===== config.mk =====
export PLATFORM = asap7
export DESIGN_NAME = cfa_window_seq
export DESIGN_NICKNAME = d
export VERILOG_FILES = /design/src/rtl/cfa_pkg.sv /design/src/rtl/cfa_win_seq_addr_gen.sv /design/src/rtl/cfa_window_seq.sv
export SDC_FILE = /design/constraint.sdc
export NUM_CORES = 1
export LEC_CHECK = 0
export ABC_CLOCK_PERIOD_IN_PS = 355
export BUFFER_PORTS_ARGS = -buffer_cell BUFx2_ASAP7_75t_R
export CAP_MARGIN = 20
export CELL_PAD_IN_SITES_DETAIL_PLACEMENT = 0
export CELL_PAD_IN_SITES_GLOBAL_PLACEMENT = 1
export CORE_AREA = 1 1 8.1 10.1
export CORNER = TC
export CTS_BUF_LIST = BUFx8_ASAP7_75t_R
export DETAILED_ROUTE_END_ITERATION = 10
export DIE_AREA = 0 0 9.1 11.1
export PLACE_DENSITY_LB_ADDON = 0.25
export SLEW_MARGIN = 10
export SYNTH_ARGS = -nofsm -noshare
export SYNTH_HDL_FRONTEND = slang
export SYNTH_SLANG_ARGS = --single-unit

===== constraint.sdc =====
# times in ps, capacitances in fF
create_clock -name clk -period 355 [get_ports clk]
set_input_delay 71 -clock clk [delete_from_list [all_inputs] [get_ports clk]]
set_output_delay 71 -clock clk [all_outputs]
set_load 5 [all_outputs]

===== src/rtl/cfa_pkg.sv =====
// Shared definitions for the CFA window sequencer and the line buffer it feeds:
// FSM state encoding, a constant-safe clog2 helper and default geometry.
package cfa_pkg;

    // Defaults shared with the line buffer; both sides must agree on them.
    localparam int CFA_FILTER_SIZE = 5;
    localparam int CFA_RD_LAT      = 1;

    // Sequencer FSM states.
    typedef enum logic [2:0] {
        IDLE  = 3'd0,
        CLEAR = 3'd1,
        FETCH = 3'd2,
        WAIT  = 3'd3,
        EMIT  = 3'd4,
        DONE  = 3'd5
    } cfa_state_e;

    // Number of bits needed to index 'value' distinct items (value >= 2).
    function automatic int clog2(input int value);
        int v;
        int r;
        v = value - 1;
        r = 0;
        while (v > 0) begin
            r = r + 1;
            v = v >> 1;
        end
        return r;
    endfunction

endpackage


===== src/rtl/cfa_win_seq_addr_gen.sv =====
// Row/column/line counters of the window sequencer and the row-major
// sample address they imply. The address is registered from the next-state
// counter values, so it is valid in the same cycle the FSM is in FETCH.
module cfa_win_seq_addr_gen
    import cfa_pkg::*;
#(
    parameter int FILTER_SIZE = CFA_FILTER_SIZE,
    parameter int IMG_WIDTH   = 64,
    parameter int IMG_HEIGHT  = 64,
    parameter int ADDR_W      = 12
) (
    input  logic                          clk,
    input  logic                          rst,
    input  logic                          row_clr_i,
    input  logic                          row_inc_i,
    input  logic                          col_clr_i,
    input  logic                          col_inc_i,
    input  logic                          k_run_i,
    output logic [clog2(IMG_HEIGHT)-1:0]  row_o,
    output logic [clog2(IMG_WIDTH)-1:0]   col_o,
    output logic                          k_last_o,
    output logic                          col_last_o,
    output logic                          row_last_o,
    output logic [ADDR_W-1:0]             mem_addr_o
);

    localparam int RW = clog2(IMG_HEIGHT);
    localparam int CW = clog2(IMG_WIDTH);
    localparam int KW = clog2(FILTER_SIZE);

    logic [RW-1:0]     row_q, row_d;
    logic [CW-1:0]     col_q, col_d;
    logic [KW-1:0]     k_q, k_d;
    logic [ADDR_W-1:0] addr_q, addr_d;

    assign k_last_o   = (k_q == KW'(FILTER_SIZE - 1));
    assign col_last_o = (col_q == CW'(IMG_WIDTH - 1));
    assign row_last_o = (row_q == RW'(IMG_HEIGHT - FILTER_SIZE));
    assign row_o      = row_q;
    assign col_o      = col_q;
    assign mem_addr_o = addr_q;

    // Next counter values; k walks the strip lines only while fetching.
    always_comb begin
        row_d = row_q;
        if (row_clr_i)      row_d = '0;
        else if (row_inc_i) row_d = row_q + RW'(1);

        col_d = col_q;
        if (col_clr_i)      col_d = '0;
        else if (col_inc_i) col_d = col_q + CW'(1);

        k_d = '0;
        if (k_run_i && !k_last_o) k_d = k_q + KW'(1);

        addr_d = (ADDR_W'(row_d) + ADDR_W'(k_d)) * ADDR_W'(IMG_WIDTH) + ADDR_W'(col_d);
    end

    // Counter and address registers.
    always_ff @(posedge clk) begin
        if (rst) begin
            row_q  <= '0;
            col_q  <= '0;
            k_q    <= '0;
            addr_q <= '0;
        end else begin
            row_q  <= row_d;
            col_q  <= col_d;
            k_q    <= k_d;
            addr_q <= addr_d;
        end
    end

endmodule


===== src/rtl/cfa_window_seq.sv =====
// Window sequencer: scans the frame one FILTER_SIZE-row strip at a time,
// reads each column top to bottom into the line buffer and presents every
// complete window downstream. Optional build macro CFA_WIN_SEQ_STALL_CNT_EN
// adds a saturating 16-bit count of backpressure cycles (stall_cnt).
//
// Handshake: win_valid rises only in EMIT and holds win_row/win_col stable
// until a cycle where win_valid && win_ready; that cycle is the transfer.
module cfa_window_seq
    import cfa_pkg::*;
#(
    parameter int FILTER_SIZE = CFA_FILTER_SIZE,
    parameter int IMG_WIDTH   = 64,
    parameter int IMG_HEIGHT  = 64,
    parameter int RD_LAT      = CFA_RD_LAT,
    parameter int ADDR_W      = 12
) (
    input  logic                          clk,
    input  logic                          rst,
    input  logic                          start,
    output logic                          busy,
    output logic                          done,
    output logic                          mem_rd_en,
    output logic [ADDR_W-1:0]             mem_addr,
    output logic                          buf_en,
    output logic                          buf_clr,
    output logic                          win_valid,
    input  logic                          win_ready,
`ifdef CFA_WIN_SEQ_STALL_CNT_EN
    output logic [15:0]                   stall_cnt,
`endif
    output logic [clog2(IMG_HEIGHT)-1:0]  win_row,
    output logic [clog2(IMG_WIDTH)-1:0]   win_col,
    output logic [2:0]                    dbg_state
);

    localparam logic [2:0] S_IDLE  = IDLE;
    localparam logic [2:0] S_CLEAR = CLEAR;
    localparam logic [2:0] S_FETCH = FETCH;
    localparam logic [2:0] S_WAIT  = WAIT;
    localparam logic [2:0] S_EMIT  = EMIT;
    localparam logic [2:0] S_DONE  = DONE;

    localparam int LW = clog2(FILTER_SIZE + 1);
    localparam int WW = clog2(RD_LAT + 1);

    logic [2:0]        state_q, state_d;
    logic [LW-1:0]     loaded_q, loaded_d, loaded_inc;
    logic [WW-1:0]     wait_q, wait_d;
    logic [RD_LAT-1:0] rd_pipe_q, rd_pipe_d;
    logic              row_clr, row_inc, col_clr, col_inc;
    logic              k_last, col_last, row_last;

    cfa_win_seq_addr_gen #(
        .FILTER_SIZE (FILTER_SIZE),
        .IMG_WIDTH   (IMG_WIDTH),
        .IMG_HEIGHT  (IMG_HEIGHT),
        .ADDR_W      (ADDR_W)
    ) u_addr_gen (
        .clk        (clk),
        .rst        (rst),
        .row_clr_i  (row_clr),
        .row_inc_i  (row_inc),
        .col_clr_i  (col_clr),
        .col_inc_i  (col_inc),
        .k_run_i    (state_q == S_FETCH),
        .row_o      (win_row),
        .col_o      (win_col),
        .k_last_o   (k_last),
        .col_last_o (col_last),
        .row_last_o (row_last),
        .mem_addr_o (mem_addr)
    );

    assign busy       = (state_q != S_IDLE);
    assign done       = (state_q == S_DONE);
    assign mem_rd_en  = (state_q == S_FETCH);
    assign win_valid  = (state_q == S_EMIT);
    assign buf_clr    = rst | (state_q == S_CLEAR);
    assign buf_en     = rd_pipe_q[RD_LAT-1];
    assign dbg_state  = state_q;
    assign loaded_inc = (loaded_q == LW'(FILTER_SIZE)) ? loaded_q : loaded_q + LW'(1);

    // Next state and counter strobes for the strip/column scan.
    always_comb begin
        state_d  = state_q;
        loaded_d = loaded_q;
        wait_d   = '0;
        row_clr  = 1'b0;
        row_inc  = 1'b0;
        col_clr  = 1'b0;
        col_inc  = 1'b0;
        case (state_q)
            S_IDLE: begin
                if (start) begin
                    row_clr = 1'b1;
                    state_d = S_CLEAR;
                end
            end
            S_CLEAR: begin
                col_clr  = 1'b1;
                loaded_d = '0;
                state_d  = S_FETCH;
            end
            S_FETCH: begin
                if (k_last) state_d = S_WAIT;
            end
            S_WAIT: begin
                // Hold until the last read of the column has been written.
                if (wait_q == WW'(RD_LAT - 1)) begin
                    loaded_d = loaded_inc;
                    if (loaded_inc == LW'(FILTER_SIZE)) begin
                        state_d = S_EMIT;
                    end else begin
                        col_inc = 1'b1;
                        state_d = S_FETCH;
                    end
                end else begin
                    wait_d = wait_q + WW'(1);
                end
            end
            S_EMIT: begin
                if (win_ready) begin
                    if (!col_last) begin
                        col_inc = 1'b1;
                        state_d = S_FETCH;
                    end else if (!row_last) begin
                        row_inc = 1'b1;
                        state_d = S_CLEAR;
                    end else begin
                        state_d = S_DONE;
                    end
                end
            end
            S_DONE:  state_d = S_IDLE;
            default: state_d = S_IDLE;
        endcase
    end

    // Delay line that turns each read strobe into the buffer write enable.
    always_comb begin
        rd_pipe_d    = rd_pipe_q;
        rd_pipe_d[0] = mem_rd_en;
        for (int i = 1; i < RD_LAT; i++) rd_pipe_d[i] = rd_pipe_q[i-1];
    end

    // FSM, fill-level, wait and read-pipe registers.
    always_ff @(posedge clk) begin
        if (rst) begin
            state_q   <= S_IDLE;
            loaded_q  <= '0;
            wait_q    <= '0;
            rd_pipe_q <= '0;
        end else begin
            state_q   <= state_d;
            loaded_q  <= loaded_d;
            wait_q    <= wait_d;
            rd_pipe_q <= rd_pipe_d;
        end
    end

`ifdef CFA_WIN_SEQ_STALL_CNT_EN
    logic [15:0] stall_q;
    assign stall_cnt = stall_q;

    // Saturating count of cycles a presented window waits for the consumer.
    always_ff @(posedge clk) begin
        if (rst) begin
            stall_q <= '0;
        end else if (state_q == S_IDLE && start) begin
            stall_q <= '0;
        end else if (win_valid && !win_ready && stall_q != 16'hFFFF) begin
            stall_q <= stall_q + 16'd1;
        end
    end
`endif

endmodule


Yosys cells after proc, flatten, opt, wreduce, memory -nomap -nowiden
Index checks and enable logic that the tools add are counted.
{"block": "word_totals", "mem_bits_rw": 0, "output_inout_bits": 33, "memories": 0, "inputBits": 4, "latchBits": 0, "ff_bits": 35, "romBits": 0, "wordCells": 68}
{"block": "classes", "shift": 0, "div_mod_pow": 0, "n_bitwise": 3, "mux": 28, "order_cmp": 0, "add_sub_neg": 7, "n_eq_ne": 14, "n_reduce_logical": 8, "mul": 0}
{"operator": "3-bit two-way mux", "count": 10}
{"operator": "6-bit two-way mux", "count": 4}
{"operator": "3-bit equality test, second input constant", "count": 5}
{"operator": "3-bit one-hot mux with 5 select lines", "count": 1}
{"operator": "12-bit by 6-bit adder with 12-bit output", "count": 1}
{"operator": "6-bit by 1-bit adder with 6-bit output, second input constant", "count": 2}
{"operator": "6-bit equality test, second input constant", "count": 2}
{"operator": "1-bit two-way mux", "count": 11}
{"operator": "3-bit by 1-bit adder with 3-bit output, second input constant", "count": 2}
{"operator": "6-bit by 3-bit adder with 6-bit output", "count": 1}
{"operator": "3-bit by 2-bit equality test with 1-bit output, second input constant", "count": 2}
{"operator": "3-bit one-hot mux with 2 select lines", "count": 1}
{"operator": "2-bit by 1-bit inequality test with 1-bit output, second input constant", "count": 2}
{"operator": "2-bit inequality test, second input constant", "count": 2}
{"operator": "4-bit AND reduction", "count": 1}
{"operator": "3-bit by 1-bit equality test with 1-bit output, second input constant", "count": 1}
{"operator": "3-bit zero test", "count": 1}
{"operator": "3-bit nonzero test", "count": 1}
{"operator": "3-bit OR reduction", "count": 1}
{"operator": "1-bit inverter", "count": 2}
{"operator": "1-bit one-hot mux with 2 select lines", "count": 1}
{"operator": "2-bit AND reduction", "count": 1}
{"operator": "2-bit nonzero test", "count": 1}
{"operator": "1-bit adder, second input constant", "count": 1}
{"operator": "3 further kinds", "count": 3}

Longest topological paths before layout
Gate-level depths: netlist (run 1).
{"block": "depth", "depth_word": 9, "mapped_depth": 10, "depth_no_buf": 9}

Modules after synthesis
A second synthesis (run 1) with hierarchy kept.
{"block": "unflattened", "hier_cells": 203, "hier_area_um2": 25.194}
{"mod": "cfa_win_seq_addr_gen", "instances": 1, "area_per_inst_um2": 16.884, "cells_each": 133, "seq_area_each_um2": 6.124}
{"mod": "cfa_window_seq", "instances": 1, "area_per_inst_um2": 8.311, "cells_each": 70, "seq_area_each_um2": 2.333}

Least setup slack after synthesis (run 1)
OpenSTA, ideal clock, no wires.
{"block": "synth_timing", "path_type": "register -> register", "from": "reg u_addr_gen.mem_addr_o[2] (netlist name)", "to": "reg u_addr_gen.addr_q[8] (netlist: u_addr_gen.mem_addr_o[8])", "n_path_buf": 1, "required_time_ps": 337.8, "stages_incl_launch_ff": 11, "setup_slack_ps": -16.5, "arrival_ps": 354.3, "synth_period_minus_slack_ps": 371.5, "setup_time_ps": 17.2, "cell_sequence": "DFFHQNx1 -> OR4x1 -> OR2x2 -> BUFx6f -> OR4x1 -> XNOR2x2 -> NAND2x1 -> FAx1 -> XNOR2x2 -> XNOR2x2 -> AND2x2"}
{"element": "end signal: assignment", "line_no": "cfa_win_seq_addr_gen.sv:70", "rtl": "addr_q <= addr_d;"}
{"element": "end: declaration", "line_no": "cfa_win_seq_addr_gen.sv:34", "rtl": "logic [ADDR_W-1:0] addr_q, addr_d;"}

==> flow_summary.json, run 1 <==
{
  "synthArstFlopShare": 0,
  "viasPerCell": 5.72,
  "holdWs_ps": 56.6,
  "maxCapViolations": 0,
  "grt_usage": 0.0587,
  "relSlewSlack": 0.739,
  "yosys_warnings": 1,
  "fin_worst_skew_ps": 1.84,
  "num_vias": 1785,
  "fp.coreArea_um2": 63.0,
  "synth_comb_area_leader": "simple AND/OR/NAND/NOR gates",
  "row_count": 33,
  "grtUsagem4": 0.0212,
  "crit_type": "reg -> reg",
  "synth_area_leader_cell": "DFFHQNx1",
  "tightestPinTransition_ps": 83.5,
  "cp_data_arrival_time_ps": 373,
  "cts.sinks": 29,
  "synth-compound-area-share": 0.158,
  "ant_nets": 0,
  "die_x_um": 9.10,
  "wl_per_cell_um": 1.44,
  "dpl.hpwl_um": 372,
  "grt_pass1_wl_um": 749,
  "gr-usage-m2": 0.126,
  "max_freq_mhz": 2960,
  "end_kind": "register",
  "root_buffer": "BUFx8",
  "first_pass_iters": 2,
  "die_area_um2": 101,
  "hold_viol_final": 0,
  "leakagePower_nw": 30.1,
  "ys_seq_elements": 29,
  "synth_cells": 202,
  "fin_cells": 312,
  "holdPathStages": 2,
  "cts_setup_buffers": 0,
  "synth_seq_area_share": 0.347,
  "crit_path_start_kind": "register",
  "rsz0062_at_grt": "false",
  "boundaryPins": 37,
  "hold_path_class": "in -> reg",
  "clk_latency_ps": 46,
  "crit_required_ps": 390,
  "cts_hold_buf": 0,
  "busiest_layer": "M2",
  "reg2reg_from": "u_addr_gen.mem_addr_o[3]",
  "status": "finished clean",
  "synthXorXnorAreaFrac": 0.0663,
  "setup_viol": 0,
  "synth_area_leaders": "DFFHQNx1 (35%), AND3x1 (6.1%), INVx1 (5.4%)",
  "wl_um": 449,
  "antennaDiodeCount": 0,
  "reg2reg_depth": 9,
  "slew_violations": 0,
  "synthDistinctLibCells": 37,
  "period_needed_ps": 338,
  "fillers": 369,
  "dp.cells": 305,
  "final_nets": 251,
  "io_buffers": 36,
  "cp_max_fo": 2,
  "multi_input_area_um2": 13.3,
  "synth_top_area_frac": 0.347,
  "final_util": 0.479,
  "drc": 0,
  "use_m3": 0.116,
  "ir_drop_v": 0.00286,
  "cts_tree": "done",
  "fin_tns_setup_ps": 0,
  "fin_crit_sh": 0.953,
  "drt-initial-drc-count": 26,
  "synth-adder-area-share": 0.0137,
  "clkTransAtPathRegs_ps": 13,
  "syn_nets": 207,
  "min_to": "dbg_state[0]",
  "synth_common_cells": "INVx1 (30), DFFHQNx1 (29), AND3x1 (17), OR3x1 (11)",
  "synthFlopType": "DFFHQNx1",
  "gp_congestion": 0.519,
  "cts_buffers": 5,
  "die_h_um": 11.1,
  "synth_most_common_cell": "INVx1",
  "synthToLayoutAreaGrowth_pct": 23.9,
  "cts.path.max_buffers": 2,
  "r2r_end": "u_addr_gen.mem_addr_o[8]",
  "grt_overflow": 0,
  "grt_pass1_vias": 1729,
  "synth_area_um2": 24.4,
  "ctsHtreeMaxLevel": 2,
  "grt_max_degree": 13,
  "ctsResizeCount": 0,
  "start_util": 0.387,
  "pwr_density_cell_nw_per_um2": 12600,
  "layout-drive-gt1-share": 0.423,
  "yosys.area_share.simple": 0.305,
  "holdCritStartpoint": "rst",
  "syn_area_per_cell_um2": 0.121,
  "regArea_um2": 8.46,
  "total_power_mw": 0.380,
  "reg2reg_setup_slack_ps": 17
}
[metrics by stage]
stage          area [um2]  worst slack (ps)
6_report             30.2              16.7
2_1_floorplan        24.4             -9.31
3_5_place_dp         29.1              2.72
4_1_cts              30.2              16.0
5_1_grt              30.2              8.28
3_3_place_gp         29.1              3.83
[sequential cells by signal, summed over array words and instances (netlist names)]
signal                 count
u_addr_gen.row_o           6
dbg_state                  3
loaded_q                   3
buf_en                     1
wait_q                     1
u_addr_gen.mem_addr_o     12
u_addr_gen.k_q             3
[critical path, stage by stage (launching register included)]
cell	delay, ps
DFFHQNx1	52
OR4x1	46
OR2x2	28
OR4x1	41
XNOR2x2	33
NAND2x1	13
FAx1	25
XNOR2x2	41
XNOR2x2	28
AND2x2	19
[per-layer routing]
layer,vias up,wire [um]
M1,743,-
M2,934,174
M3,81,223
M4,27,32
M5,0,18
M6,0,0
M7,-,0
[cell usage in the layout (no fill, tap or decap), drive strengths merged, types with 9 or more instances in the layout]
cell / instances
AND2: 10
AND3: 17
BUF: 57
DFFHQN: 29
INV: 34
NAND2: 11
OR3: 11
XNOR2: 9
[power by group]
group	internal (mW)	total [mW]	leakage [nW]	switching (mW)
registers	0.116	0.122	6.39	0.00621
logic	0.0705	0.167	22.2	0.0967
clock network	0.0576	0.0908	1.46	0.0331
[cell families after synthesis]
kind of cell | Yosys count
xor+xnor | 10
buf+inv | 47
flops | 29
compound gates | 34
other cells | 1
simple gates | 79
fa+ha+maj | 2
[area by class of cell]
cell class	count	share of cell area
repair buffers	51	0.130
multi-input cells	125	0.439
inverters	33	0.0492
flip-flops and latches	29	0.280
clock inverters	1	0.00145
clock buffers	6	0.0347
tie cells	1	0.00145
well taps	66	0.0637
[worst max-delay path by stage]
stage / from / end / slack [ps] / cells past startpoint
after global routing: u_addr_gen.mem_addr_o[3] / u_addr_gen.mem_addr_o[8] / 8 / 9
final: u_addr_gen.mem_addr_o[3] / u_addr_gen.mem_addr_o[8] / 17 / 9
after detailed placement: win_ready / u_addr_gen.mem_addr_o[8] / 3 / 10
after global placement: win_ready / u_addr_gen.mem_addr_o[8] / 4 / 10
after CTS: u_addr_gen.mem_addr_o[3] / u_addr_gen.mem_addr_o[8] / 16 / 9
after floorplan: u_addr_gen.mem_addr_o[0] / u_addr_gen.mem_addr_o[8] / -9 / 10
Power figures use the tool's default switching activity.
==> run 2, diff against run 1 <==
--- a/config.mk
+++ b/config.mk
@@ -10,12 +10,12 @@
 export CAP_MARGIN = 20
 export CELL_PAD_IN_SITES_DETAIL_PLACEMENT = 0
 export CELL_PAD_IN_SITES_GLOBAL_PLACEMENT = 1
-export CORE_AREA = 1 1 8.1 10.1
+export CORE_AREA = 1 1 8.2 10.2
 export CORNER = TC
-export CTS_BUF_LIST = BUFx8_ASAP7_75t_R
 export DETAILED_ROUTE_END_ITERATION = 10
-export DIE_AREA = 0 0 9.1 11.1
+export DIE_AREA = 0 0 9.2 11.2
 export PLACE_DENSITY_LB_ADDON = 0.25
+export SETUP_SLACK_MARGIN = 20.0
 export SLEW_MARGIN = 10
 export SYNTH_ARGS = -nofsm -noshare
 export SYNTH_HDL_FRONTEND = slang
==> flow_summary.json, run 2 (synthesized netlist as in run 1, its figures left out) <==
{
  "maxCapViolations": 0,
  "slew_violations": 0,
  "fin_tns_setup_ps": 0,
  "io_buffers": 36,
  "path_cells": "OR4x1 -> OR2x2 -> OR4x1 -> XNOR2x2 -> NAND2x1 -> FAx1 -> XNOR2x2 -> XNOR2x2 -> AND2x2",
  "final_common_cell": "BUFx2",
  "crit_required_ps": 393,
  "first_pass_iters": 2,
  "viasPerCell": 5.55,
  "ir_drop_v": 0.00237,
  "wl_m3_um": 224,
  "boundaryPins": 37,
  "cts.path.max_buffers": 2,
  "fin_crit_sh": 0.952,
  "layout_common_cells": "BUFx2 (44), INVx1 (30), DFFHQNx1 (29), BUFx3 (21), AND3x1 (17)",
  "root_buffer": "BUFx2",
  "ctsResizeCount": 0,
  "reg2reg_depth": 9,
  "drt-initial-drc-count": 24,
  "die_area_um2": 103,
  "largest_reg_flops": 12,
  "wl_um": 457,
  "final_nets": 257,
  "total_power_mw": 0.341,
  "routed.top_layer": "M5",
  "fin_worst_skew_ps": 4.45,
  "fp.coreArea_um2": 63.5,
  "row_count": 33,
  "holdWs_ps": 48.7,
  "num_vias": 1772,
  "period_needed_ps": 338,
  "dp.cells": 306,
  "tightestPinTransition_ps": 81.8,
  "crit_type": "reg -> reg",
  "wl_per_cell_um": 1.43,
  "gp_congestion": 0.518,
  "pwr_density_cell_nw_per_um2": 11300,
  "leakagePower_nw": 30.3,
  "setup_viol": 0,
  "fin_cells": 319,
  "crit_path_start_kind": "register",
  "grt_overflow": 0,
  "cp_data_arrival_time_ps": 376,
  "grt_usage": 0.0564,
  "clkTransAtPathRegs_ps": 29,
  "max_freq_mhz": 2960,
  "cp_max_fo": 2,
  "fillers": 361,
  "antennaDiodeCount": 0,
  "drc": 0,
  "start_util": 0.384,
  "synthToLayoutAreaGrowth_pct": 23.9,
  "cts_tree": "done",
  "hold_path_class": "in -> reg",
  "hold_viol_final": 0,
  "grt_pass1_wl_um": 739,
  "rsz0062_at_grt": "true",
  "cpPeakStageDelay_ps": 56,
  "final_util": 0.476,
  "routed-wl-m4_um": 40,
  "grt_max_degree": 13,
  "ant_nets": 0,
  "die_h_um": 11.2,
  "critPathSlowestCell": "DFFHQNx1",
  "drt-m2-wl_um": 178,
  "die_x_um": 9.20,
  "holdPathStages": 2,
  "layout-drive-gt1-share": 0.443,
  "clk_latency_ps": 50,
  "crit_path_frequent_cell": "XNOR2x2",
  "dpl.hpwl_um": 369,
  "relSlewSlack": 0.745,
  "grt_pass1_vias": 1707,
  "end_kind": "register",
  "status": "finished clean",
  "cts_buffers": 5,
  "ctsHtreeMaxLevel": 2,
  "cts.sinks": 29
}
==> run 2: cell types whose count changed in the layout (fill, tap and decap cells not counted) <==
cell   previous run  this run
BUFx8             6         0
INVx1            31        30
BUFx2            36        44
BUFx3            15        21
==> run 2: area by class of cell <==
cell class	count	area, um2	share of cell area
inverter	33	1.49	0.0492
clock buffer	8	0.583	0.0193
sequential	29	8.46	0.280
tap	66	1.92	0.0637
tie	1	0.0437	0.00145
timing repair buffer	57	4.46	0.148
multi-input combinational	125	13.3	0.439
==> run 2: path summary, 6_finish.rpt <==
check | start | end | slack (ps)
setup / recovery | u_addr_gen.mem_addr_o[3] | u_addr_gen.mem_addr_o[8] | 17
hold / removal | rst | dbg_state[0] | 49
setup reg to reg | u_addr_gen.mem_addr_o[3] | u_addr_gen.mem_addr_o[8] | 17
hold reg to reg | loaded_q[2] | loaded_q[2] | 63
==> run 2: power breakdown <==
group	internal, mW	switching (mW)	leakage (nW)	total [mW]
Clock	0.0225	0.0319	0.546	0.0544
Sequential	0.114	0.00859	6.39	0.123
Combinational	0.0699	0.0940	23.4	0.164
==> run 2: layer usage <==
metal,up-vias,GRT usage
M4,16,0.0281
M3,69,0.117
M2,932,0.110
M6,0,0
M7,-,0
M1,755,-
M5,0,0.0191
==> run 2: worst max-delay path: cells and delay by family, from the launching register on <==
family        cells  cell delay (ps)
flops             1               56
simple gates      5              144
fa+ha+maj         1               24
xor+xnor          3              102
==> run 2: what timing repair did <==
action                                 4_1_cts  5_1_grt
hold buffers                                 0        0
endpoints found under the hold margin        0        0
pin swaps                                    2        2
setup endpoints to repair                    1        4
gates cloned                                 0        0
setup buffers                                1        4
==> run 2: per-stage QoR <==
step	area [um2]	setup WS (ps)
CTS	29.9	16.6
global route	30.2	10.0
detailed placement	29.2	1.16
floorplan	24.4	-9.31
finish	30.2	17.1
global placement	29.2	2.35
==> run 3, diff against run 2 <==
--- a/config.mk
+++ b/config.mk
@@ -5,15 +5,16 @@
 export SDC_FILE = /design/constraint.sdc
 export NUM_CORES = 1
 export LEC_CHECK = 0
+export ABC_AREA = 1
 export ABC_CLOCK_PERIOD_IN_PS = 355
 export BUFFER_PORTS_ARGS = -buffer_cell BUFx2_ASAP7_75t_R
 export CAP_MARGIN = 20
 export CELL_PAD_IN_SITES_DETAIL_PLACEMENT = 0
 export CELL_PAD_IN_SITES_GLOBAL_PLACEMENT = 1
-export CORE_AREA = 1 1 8.2 10.2
+export CORE_AREA = 1 1 8.6 10.6
 export CORNER = TC
 export DETAILED_ROUTE_END_ITERATION = 10
-export DIE_AREA = 0 0 9.2 11.2
+export DIE_AREA = 0 0 9.6 11.6
 export PLACE_DENSITY_LB_ADDON = 0.25
 export SETUP_SLACK_MARGIN = 20.0
 export SLEW_MARGIN = 10
==> flow_summary.json, run 3 <==
{
  "viasPerCell": 5.26,
  "fp.coreArea_um2": 71.4,
  "layout-drive-gt1-share": 0.374,
  "pwr-share-clk": 0.206,
  "final_common_cell": "INVx1",
  "final_nets": 285,
  "synthArstFlopShare": 0,
  "combPwrFrac": 0.447,
  "status": "finished clean",
  "ir_drop_v": 0.00235,
  "drt-m2-wl_um": 184,
  "synth_cells": 233,
  "cp_max_fo": 5,
  "max_freq_mhz": 3050,
  "maxCapViolations": 0,
  "grt_overflow": 0,
  "drc": 0,
  "cts.sinks": 29,
  "synthDistinctLibCells": 27,
  "sw_frac_of_total": 0.406,
  "synthFlopType": "DFFHQNx1",
  "synth_top_area_frac": 0.316,
  "fillers": 423,
  "syn_area_per_cell_um2": 0.115,
  "crit_type": "reg -> reg",
  "start_util": 0.375,
  "synthToLayoutAreaGrowth_pct": 23.1,
  "die_area_um2": 111,
  "pwr-share-seq": 0.346,
  "rsz0062_at_grt": "true",
  "clk_latency_ps": 51,
  "grt_pass1_vias": 1849,
  "grt_max_degree": 14,
  "synth_area_leaders": "DFFHQNx1 (32%), INVx1 (7.7%), NOR2x1 (6.9%)",
  "gp_congestion": 0.518,
  "leakagePower_nw": 30.7,
  "cts.path.max_buffers": 2,
  "hold_path_class": "in -> reg",
  "synth_most_common_cell": "INVx1",
  "p_int_mw": 0.214,
  "io_buffers": 36,
  "period_needed_ps": 327,
  "num_vias": 1848,
  "pwr_density_cell_nw_per_um2": 11000,
  "setup_viol": 0,
  "wl_m3_um": 252,
  "slew_violations": 0,
  "row_count": 35,
  "crit_path_start_kind": "register",
  "synth_area_um2": 26.8,
  "die_h_um": 11.6,
  "cp_data_arrival_time_ps": 365,
  "relSlewSlack": 0.701,
  "crit_required_ps": 392,
  "ant_nets": 0,
  "synth_common_cells": "INVx1 (47), DFFHQNx1 (29), NOR2x1 (21), NAND2x1 (19), AND3x1 (15)",
  "reg2reg_depth": 13,
  "root_buffer": "BUFx2",
  "synth_seq_area_share": 0.316,
  "wl_per_cell_um": 1.41,
  "clkTransAtPathRegs_ps": 31,
  "p_sw_mw": 0.147,
  "dpl.hpwl_um": 413,
  "ctsHtreeMaxLevel": 2,
  "holdPathStages": 2,
  "tightestPinTransition_ps": 95.8,
  "cts_tree": "done",
  "wl_um": 495,
  "grt_usage": 0.0578,
  "grt_pass1_wl_um": 812,
  "cts_hold_buf": 0,
  "antennaDiodeCount": 0,
  "yosys_warnings": 1,
  "die_x_um": 9.60,
  "ys_seq_elements": 29,
  "boundaryPins": 37,
  "end_kind": "register",
  "dp.cells": 334,
  "fin_tns_setup_ps": 0,
  "fin_crit_sh": 0.922,
  "drt-initial-drc-count": 23,
  "syn_nets": 238,
  "hold_viol_final": 0,
  "fin_worst_skew_ps": 5.70,
  "routed-wl-m4_um": 42,
  "fin_cells": 351,
  "synth_area_leader_cell": "DFFHQNx1",
  "first_pass_iters": 3,
  "largest_reg_flops": 12,
  "cts_buffers": 5,
  "layout_common_cells": "INVx1 (47), BUFx2 (42), DFFHQNx1 (28), NOR2x1 (21), NAND2x1 (18)"
}
run 3: changes by cell type in the layout (fill, tap and decap cells not counted), sizes merged, moves of 3 or more:
cell   delta
INV      +21
NOR2     +20
NAND2    +12
AOI21    +10
XNOR2     -9
OR2       -8
BUF       -6
NOR3      +5
OR3       -5
OR4       -4
AND4      -3
NAND3     +3
OR5       -3
run 3: power groups by stage:
stage               registers [mW]  clock network [mW]  logic (mW)
floorplan                    0.131                   0       0.131
global placement             0.129                   0       0.158
detailed placement           0.130                   0       0.158
CTS                          0.125              0.0755       0.158
global route                 0.126              0.0787       0.169
finish                       0.125              0.0745       0.161
run 3: worst paths after layout:
kind,slack [ps],endpoint,startpoint
worst min register to register,57,loaded_q[1],loaded_q[1]
worst max-delay path,28,u_addr_gen.mem_addr_o[11],u_addr_gen.mem_addr_o[3]
worst max register to register,28,u_addr_gen.mem_addr_o[11],u_addr_gen.mem_addr_o[3]
worst min-delay path,50,u_addr_gen.mem_addr_o[9],rst
run 3: kinds of logic (layout without fill, tap and decap cells):
logic type / count (synthesis) / in the layout / synth area share
and+or+nand+nor: 93 / 93 / 0.363
buffers and inverters: 65 / 113 / 0.127
AOI/OAI and AO/OA: 41 / 41 / 0.167
DFF: 29 / 29 / 0.316
xor gates and xnor gates: 3 / 3 / 0.0180
adders and majority gates: 1 / 1 / 0.00763
other: 1 / 1 / 0.00163
run 3: worst max-delay path: stages, from the launching register on:
cell,delay (ps)
DFFHQNx1,67
NOR2x1,28
NAND2x2,24
NOR2x2,15
NAND2x2,19
NOR2x2,18
NAND2x2,20
BUFx6f,20
NAND3x2,15
NOR2x1,16
NOR2x1,13
AOI21x1,25
AOI21x1,19
NOR2x2,12
run 3: cell type report:
type,instances,area [um2],area share
multi-input cells,138,15.0,0.456
flip-flops and latches,29,8.47,0.257
repair buffers,51,3.99,0.121
inverters,54,2.52,0.0765
well taps,70,2.04,0.0619
clock buffers,8,0.846,0.0257
tie cells,1,0.0437,0.00133
run 3: per-layer routing:
layer	part of all wire	vias up	GRT usage
M7	0	-	0
M5	0.030	0	0.0203
M1	-	801	-
M4	0.085	18	0.0248
M2	0.37	963	0.112
M6	0	0	0
M3	0.51	66	0.123
run 3: stage by stage:
| stage | worst slack (ps) | hold slack (ps) | utilization | power (mW) | instance area (um2) |
|---|---|---|---|---|---|
| final | 27.6 | 49.6 | 0.461 | 0.361 | 33.0 |
| after global placement | 18.9 | 57.3 | 0.435 | 0.288 | 31.1 |
| after global routing | 15.5 | 47.1 | 0.461 | 0.374 | 33.0 |
| after detailed placement | 21.0 | 57.9 | 0.435 | 0.288 | 31.1 |
| after floorplan | 21.2 | 54.9 | - | 0.261 | 26.8 |
| after CTS | 22.8 | 49.3 | 0.448 | 0.359 | 32.0 |
run 3: timing repair:
item | in CTS | in global routing
setup buffers | 1 | 8
pin swaps | 0 | 15
endpoints found under the setup margin | 1 | 5
resized for setup | 0 | 3
